**config.mk**
```make
export PLATFORM = asap7
export DESIGN_NAME = error_angle_bank
export DESIGN_NICKNAME = d
export VERILOG_FILES = /design/src/rtl/error_angle_pkg.sv /design/src/rtl/error_angle_bank_channel.sv /design/src/rtl/error_angle_bank.sv
export SDC_FILE = /design/constraint.sdc
export NUM_CORES = 1
export LEC_CHECK = 0
export CAP_MARGIN = 20
export CELL_PAD_IN_SITES_DETAIL_PLACEMENT = 2
export CELL_PAD_IN_SITES_GLOBAL_PLACEMENT = 2
export CORE_MARGIN = 0.5
export CORE_UTILIZATION = 45
export CORNER = TC
export DETAILED_ROUTE_END_ITERATION = 8
export DONT_BUFFER_PORTS = 1
export MAX_ROUTING_LAYER = M5
export PLACE_DENSITY_LB_ADDON = 0.1
export SYNTH_ARGS = -nofsm -noshare
export SYNTH_HDL_FRONTEND = slang
export SYNTH_SLANG_ARGS = --single-unit
```
**constraint.sdc**
```tcl
# times in ps, capacitances in fF
create_clock -name clk -period 895 [get_ports clk]
set_input_delay 0 -clock clk [delete_from_list [all_inputs] [get_ports clk]]
set_output_delay 0 -clock clk [all_outputs]
set_load 0.5 [all_outputs]
```
**src/rtl/error_angle_pkg.sv**
```systemverilog
// Shared types and arithmetic helpers for the error-angle bank.
// Count and pending paths both use sat_add for clamping.
package error_angle_pkg;

  typedef enum logic [1:0] {
    STEP_NONE,
    STEP_UP,
    STEP_DN
  } step_t;

  typedef struct packed {
    int   val;
    logic clip;
  } sat_t;

  function automatic int cnt_max(int w);
    return (1 << (w - 1)) - 1;
  endfunction

  function automatic int pend_max(int w);
    return (1 << (w - 1)) - 1;
  endfunction

  function automatic int step_val(step_t s);
    unique case (s)
      STEP_UP: return 1;
      STEP_DN: return -1;
      default: return 0;
    endcase
  endfunction

  function automatic sat_t sat_add(int a, int d, int lim);
    sat_t r;
    r.val  = a + d;
    r.clip = 1'b0;
    if (r.val > lim) begin
      r.val  = lim;
      r.clip = 1'b1;
    end else if (r.val < -lim) begin
      r.val  = -lim;
      r.clip = 1'b1;
    end
    return r;
  endfunction

endpackage

```
**src/rtl/error_angle_bank_channel.sv**
```systemverilog
// One error-angle channel: pending accumulator, count,
// sticky loss flag and DAC step strobes.
module error_angle_channel
  import error_angle_pkg::*;
#(
  parameter int WIDTH    = 9,
  parameter int PEND_W   = 3,
  parameter int SATURATE = 1
) (
  input  logic                    clk,
  input  logic                    rst,
  input  logic                    enable,
  input  logic                    clear,
  input  logic                    service,
  input  logic                    pulse_up,
  input  logic                    pulse_dn,
  input  logic                    lost_clr,
  output logic signed [WIDTH-1:0] count,
  output logic                    zero,
  output logic                    at_limit,
  output logic                    lost,
  output logic                    dac_up,
  output logic                    dac_dn
);

  localparam int MAXV  = cnt_max(WIDTH);
  localparam int PMAXV = pend_max(PEND_W);

  logic signed [PEND_W-1:0] pend;
  logic signed [PEND_W-1:0] pend_d;
  logic signed [WIDTH-1:0]  count_d;
  logic                     lost_d;
  logic                     up_d;
  logic                     dn_d;
  logic                     loss;
  step_t                    step;
  int                       sv;
  sat_t                     cr;
  sat_t                     pr;

  // Step selection from pre-pulse pending, then next count/pending/loss.
  always_comb begin
    step = STEP_NONE;
    if (service && int'(pend) > 0) begin
      step = STEP_UP;
    end else if (service && int'(pend) < 0) begin
      step = STEP_DN;
    end
    sv = step_val(step);
    cr = sat_add(int'(count), sv, MAXV);
    pr = sat_add(int'(pend),
                 int'(pulse_up) - int'(pulse_dn) - sv,
                 PMAXV);
    count_d = count;
    up_d    = 1'b0;
    dn_d    = 1'b0;
    loss    = pr.clip;
    pend_d  = PEND_W'(pr.val);
    if (step != STEP_NONE) begin
      if (SATURATE != 0 && cr.clip) begin
        loss = 1'b1;
      end else begin
        count_d = (SATURATE != 0) ? WIDTH'(cr.val)
                                  : count + WIDTH'(sv);
        up_d    = (step == STEP_UP);
        dn_d    = (step == STEP_DN);
      end
    end
    lost_d = loss | (lost & ~lost_clr);
    if (!enable || clear) begin
      count_d = '0;
      pend_d  = '0;
      up_d    = 1'b0;
      dn_d    = 1'b0;
      lost_d  = lost & ~lost_clr;
    end
  end

  // Channel state registers.
  always_ff @(posedge clk) begin
    if (rst) begin
      count  <= '0;
      pend   <= '0;
      lost   <= 1'b0;
      dac_up <= 1'b0;
      dac_dn <= 1'b0;
    end else begin
      count  <= count_d;
      pend   <= pend_d;
      lost   <= lost_d;
      dac_up <= up_d;
      dac_dn <= dn_d;
    end
  end

  assign zero     = (count == '0);
  assign at_limit = (int'(count) == MAXV) ||
                    (int'(count) == -MAXV);

endmodule

```
**src/rtl/error_angle_bank.sv**
```systemverilog
// Bank of error-angle channels sharing one round-robin
// +/-1 update slot selected by the scan pointer.
module error_angle_bank
  import error_angle_pkg::*;
#(
  parameter int CHANNELS = 3,
  parameter int WIDTH    = 9,
  parameter int PEND_W   = 3,
  parameter int SATURATE = 1
) (
  input  logic                      clk,
  input  logic                      rst,
  input  logic [CHANNELS-1:0]       enable,
  input  logic [CHANNELS-1:0]       clear,
  input  logic [CHANNELS-1:0]       pulse_up,
  input  logic [CHANNELS-1:0]       pulse_dn,
  input  logic                      lost_clr,
  output logic [CHANNELS*WIDTH-1:0] count,
  output logic [CHANNELS-1:0]       zero,
  output logic [CHANNELS-1:0]       at_limit,
  output logic [CHANNELS-1:0]       lost,
  output logic [CHANNELS-1:0]       dac_up,
  output logic [CHANNELS-1:0]       dac_dn
);

  localparam int PTR_W = (CHANNELS > 1) ? $clog2(CHANNELS) : 1;

  logic [PTR_W-1:0] ptr;

  // Scan pointer: one channel serviced per cycle, wrapping.
  always_ff @(posedge clk) begin
    if (rst) begin
      ptr <= '0;
    end else if (ptr == PTR_W'(CHANNELS - 1)) begin
      ptr <= '0;
    end else begin
      ptr <= ptr + 1'b1;
    end
  end

  for (genvar c = 0; c < CHANNELS; c++) begin : g_ch
    error_angle_channel #(
      .WIDTH   (WIDTH),
      .PEND_W  (PEND_W),
      .SATURATE(SATURATE)
    ) u_ch (
      .clk     (clk),
      .rst     (rst),
      .enable  (enable[c]),
      .clear   (clear[c]),
      .service (ptr == PTR_W'(c)),
      .pulse_up(pulse_up[c]),
      .pulse_dn(pulse_dn[c]),
      .lost_clr(lost_clr),
      .count   (count[c*WIDTH +: WIDTH]),
      .zero    (zero[c]),
      .at_limit(at_limit[c]),
      .lost    (lost[c]),
      .dac_up  (dac_up[c]),
      .dac_dn  (dac_dn[c])
    );
  end

endmodule

```
==> results.md <==
- Post-Syn Nets: around 620
- Layout Area Growth over Synthesis: 2.540%
- Max cap viols: 0
- Total power draw: 150.0 µW
- Detailed Place HPWL: between 1000 and 1500 µm
- LEAKAGE: approximately 0.07 µW
- Num CTS Buffers: 5
- Cell row count: 46
- Hold WS: approximately 3.0 ps
- Switch Pwr: slightly above 50 µW
- H-tree depth: 2
- Placed Cells: roughly 640
- Die Y: between 10 and 15 µm
- Syn Std Cell Area: between 70 and 80 µm²
- Arrival @ worst endpoint: between 700 and 800 ps
- Final min period: between 600 and 700 ps
- Finish-stage setup viols: 0
- Flop pwr share: between 40% and 50%
- Initial DRC Count: 104
- Top Ports: 57
- Max-slew violation count: 0
- Clock latency on the worst-skew pair: 61 ps
- Hold depth: 3
- Fmax: 1474 MHz
- Fin. Hold Viols: 0
- Setup crit start kind: flop
- Setup TNS: 0 ps
- First-pass GRT wire length: about 2700 µm
- Status: finished clean
- # port buffers: 0
- Unique masters post-synth: between 50 and 60
- Switching fraction of total power: approximately a third
- Via-per-instance ratio: just under 8
- Final GP Congestion: ~0.6
- CTS max path bufs: 2
- Top cells by area, synth: DFFHQNx1, XNOR2x2, INVx1
- Vias in the first global route: 5155
- DR pass1 iterations: 4
- Reg2reg end: g_ch[1].u_ch.dac_up
- Core ar.: approximately 150 µm²
- Fill count: ~1100
- Initial Util: a little under half
- Overall Global Routing Usage: 15.48%
- DRT antenna net count: 0
- Final clock skew: roughly 4.2 ps
- Crit-path max FO: 22
- Post-Synthesis Cells: between 500 and 600
- Largest net degree at the start of global routing: 23
- R2r startpoint: ptr[1]
- Slew @ Worst Pin: around 190 ps
- Critical path class: reg -> reg
- Relative slew slack: about two fifths
- Critical path required time: roughly 940 ps
- Grt ovf: 0
- M3 routed WL: approximately 900 µm
- Int Pwr: about 98 µW
- Ys async rst share: 0%
- Routed vias: 5240
- TritonCTS clock tree: built
- DIE WIDTH: 13.52 µm
- Clock sink count: 47
- Routed length on M2: approximately 720 µm
- Ant. Diodes: 0
- Ratio of cells with drive above 1 in the final layout: between 30% and 40%
- Worst min path class: in -> reg
- R2r setup slk: between 200 and 250 ps
- M4 WL: about 90 µm
- Combinational Power Share: 30.5%
- Final Net Count: approximately 610
- WL per Instance: around 2.6 µm
- Worst reg2reg path depth: 12
- Root buf cell: BUFx4
- Worst Hold Launch: enable[0]
- WL final: 1741 µm
- DRC violations left: 0
- Fin cells: between 600 and 700
- Die ar.: 182.9 µm²
- Multi-input logic area: 48.67 µm²
- Maximum vdd drop: around 0.74 mV
- Clock share of power: 24.4%
- Resize count post-CTS: 0
- Synth warn: 1
- Worst-path clk slew: roughly 30 ps
- Dominant cell type by area after synthesis: DFFHQNx1
- Ys flop type: DFFHQNx1
- Power density cells: ~2100 mW/mm²
- Hold Path Sink: g_ch[0].u_ch.count[1]
- Syn Area/Cell: about 0.12 µm²
- Sequential area share after synthesis: roughly a fifth
- RSZ-0062 raised after global routing: no
- Synth top area share: about a fifth
- FF+latch count, synth: 47
- Reg area: ~14 µm²
- Crit path from: ptr[1]
- Crit end category: flop
- Period utilisation layout: around 76%
## layout make-up
cell class                 count  share of cell area (%)
timing repair buffer          33                   3.324
clock buffer                   6                  0.8662
multi-input combinational    411                   67.24
inverter                      89                   5.661
tap                           92                   3.707
clock inverter                 2                  0.2619
sequential                    47                   18.94
## kinds of logic (layout without fill, tap and decap cells)
| kind of cell | after synthesis | count (layout) | synth area share [%] |
|---|---|---|---|
| DFF | 47 | 47 | 19.42 |
| buffers and inverters | 137 | 130 | 11.63 |
| AOI/OAI and AO/OA | 135 | 135 | 25.33 |
| xor gates and xnor gates | 41 | 41 | 9.337 |
| adders and majority gates | 15 | 15 | 4.028 |
| and+or+nand+nor | 220 | 220 | 30.26 |
## synth_stat cells, types with 12 or more instances
cell type  count
AND2x2        36
NAND2x1       27
OR3x1         21
NOR2x1        17
OR4x1         22
DFFHQNx1      47
AND3x1        31
OA211x2       18
OR2x2         14
FAx1          12
BUFx2         38
AO21x1        23
OA21x2        24
XNOR2x2       31
AND4x1        19
INVx1         84
## per-layer routing
layer  part of all wire, %  GRT usage [%]
M7                       0              -
M4                     5.2          2.829
M2                      42          26.88
M6                       0              -
M3                      51          25.78
M5                     1.8          1.729
## layout by cell type (no fill, tap or decap), drive strengths merged
master | Yosys | routed
OA21 | 24 | 24
AO22 | 4 | 4
NOR2 | 17 | 17
OR4 | 24 | 24
OA33 | 2 | 2
BUF | 48 | 39
AO21 | 24 | 24
AO32 | 1 | 1
AOI21 | 11 | 11
XNOR2 | 32 | 32
AND3 | 33 | 33
XOR2 | 9 | 9
AO31 | 10 | 10
INV | 89 | 91
AND4 | 20 | 20
OAI21 | 10 | 10
OR5 | 7 | 7
OR2 | 14 | 14
AND5 | 11 | 11
OAI22 | 8 | 8
AND2 | 37 | 37
AOI22 | 4 | 4
NAND3 | 3 | 3
FA | 12 | 12
AOI211 | 4 | 4
OR3 | 21 | 21
DFFHQN | 47 | 47
OA211 | 18 | 18
AO221 | 4 | 4
AO211 | 4 | 4
NAND2 | 28 | 28
MAJ | 3 | 3
AOI221 | 1 | 1
OA31 | 6 | 6
NOR3 | 5 | 5
## state kept, by name, summed over array words and instances, names as in the netlist
| name | flops |
|---|---|
| ptr | 2 |
| g_ch.u_ch.dac_dn | 3 |
| g_ch.u_ch.count | 27 |
| g_ch.u_ch.lost | 3 |
| g_ch.u_ch.dac_up | 3 |
| g_ch.u_ch.pend | 9 |
## worst max path at each step
stage	depth (start not counted)	slack (ps)	end
floorplan	14	357	g_ch[1].u_ch.dac_up
global placement	12	240	g_ch[1].u_ch.dac_up
detailed placement	12	224	g_ch[1].u_ch.dac_up
CTS	12	220	g_ch[1].u_ch.dac_up
global route	12	191	g_ch[1].u_ch.dac_up
finish	12	217	g_ch[1].u_ch.dac_up
## critical path, cell delays in order, from the launching register on
cell      delay, ps
DFFHQNx1        134
INVx1           104
OR4x1            61
INVx1            16
FAx1             34
OR2x2            38
OA33x2           45
AND4x1           28
OR3x1            41
AND2x2           35
XNOR2x2          34
AND3x1           51
AND4x1           40
## through the flow
| step | instance area, µm² | util, % | setup slack [ps] |
|---|---|---|---|
| 5_1_grt | 72.38 | 46.72 | 190.6 |
| 4_1_cts | 72.38 | 46.72 | 219.6 |
| 6_report | 72.38 | 46.72 | 216.7 |
| 2_1_floorplan | 70.58 | - | 357.2 |
| 3_3_place_gp | 69.15 | 44.64 | 239.7 |
| 3_5_place_dp | 69.15 | 44.64 | 223.9 |
## what timing repair did
action / CTS / global route
setup buffers: 0 / 0
hold buffers: 33 / 0
endpoints found under the hold margin: 18 / 0
## power groups by stage
| stage | registers (µW) | logic (µW) | clock network [µW] |
|---|---|---|---|
| 2_1_floorplan | 68.4 | 42.1 | 0 |
| 3_3_place_gp | 70.4 | 41.9 | 0 |
| 3_5_place_dp | 70.5 | 42.7 | 0 |
| 4_1_cts | 67.7 | 45.8 | 37.3 |
| 5_1_grt | 67.9 | 48.3 | 39.0 |
| 6_report | 67.7 | 45.7 | 36.6 |
(Power assumes the default switching activity.)
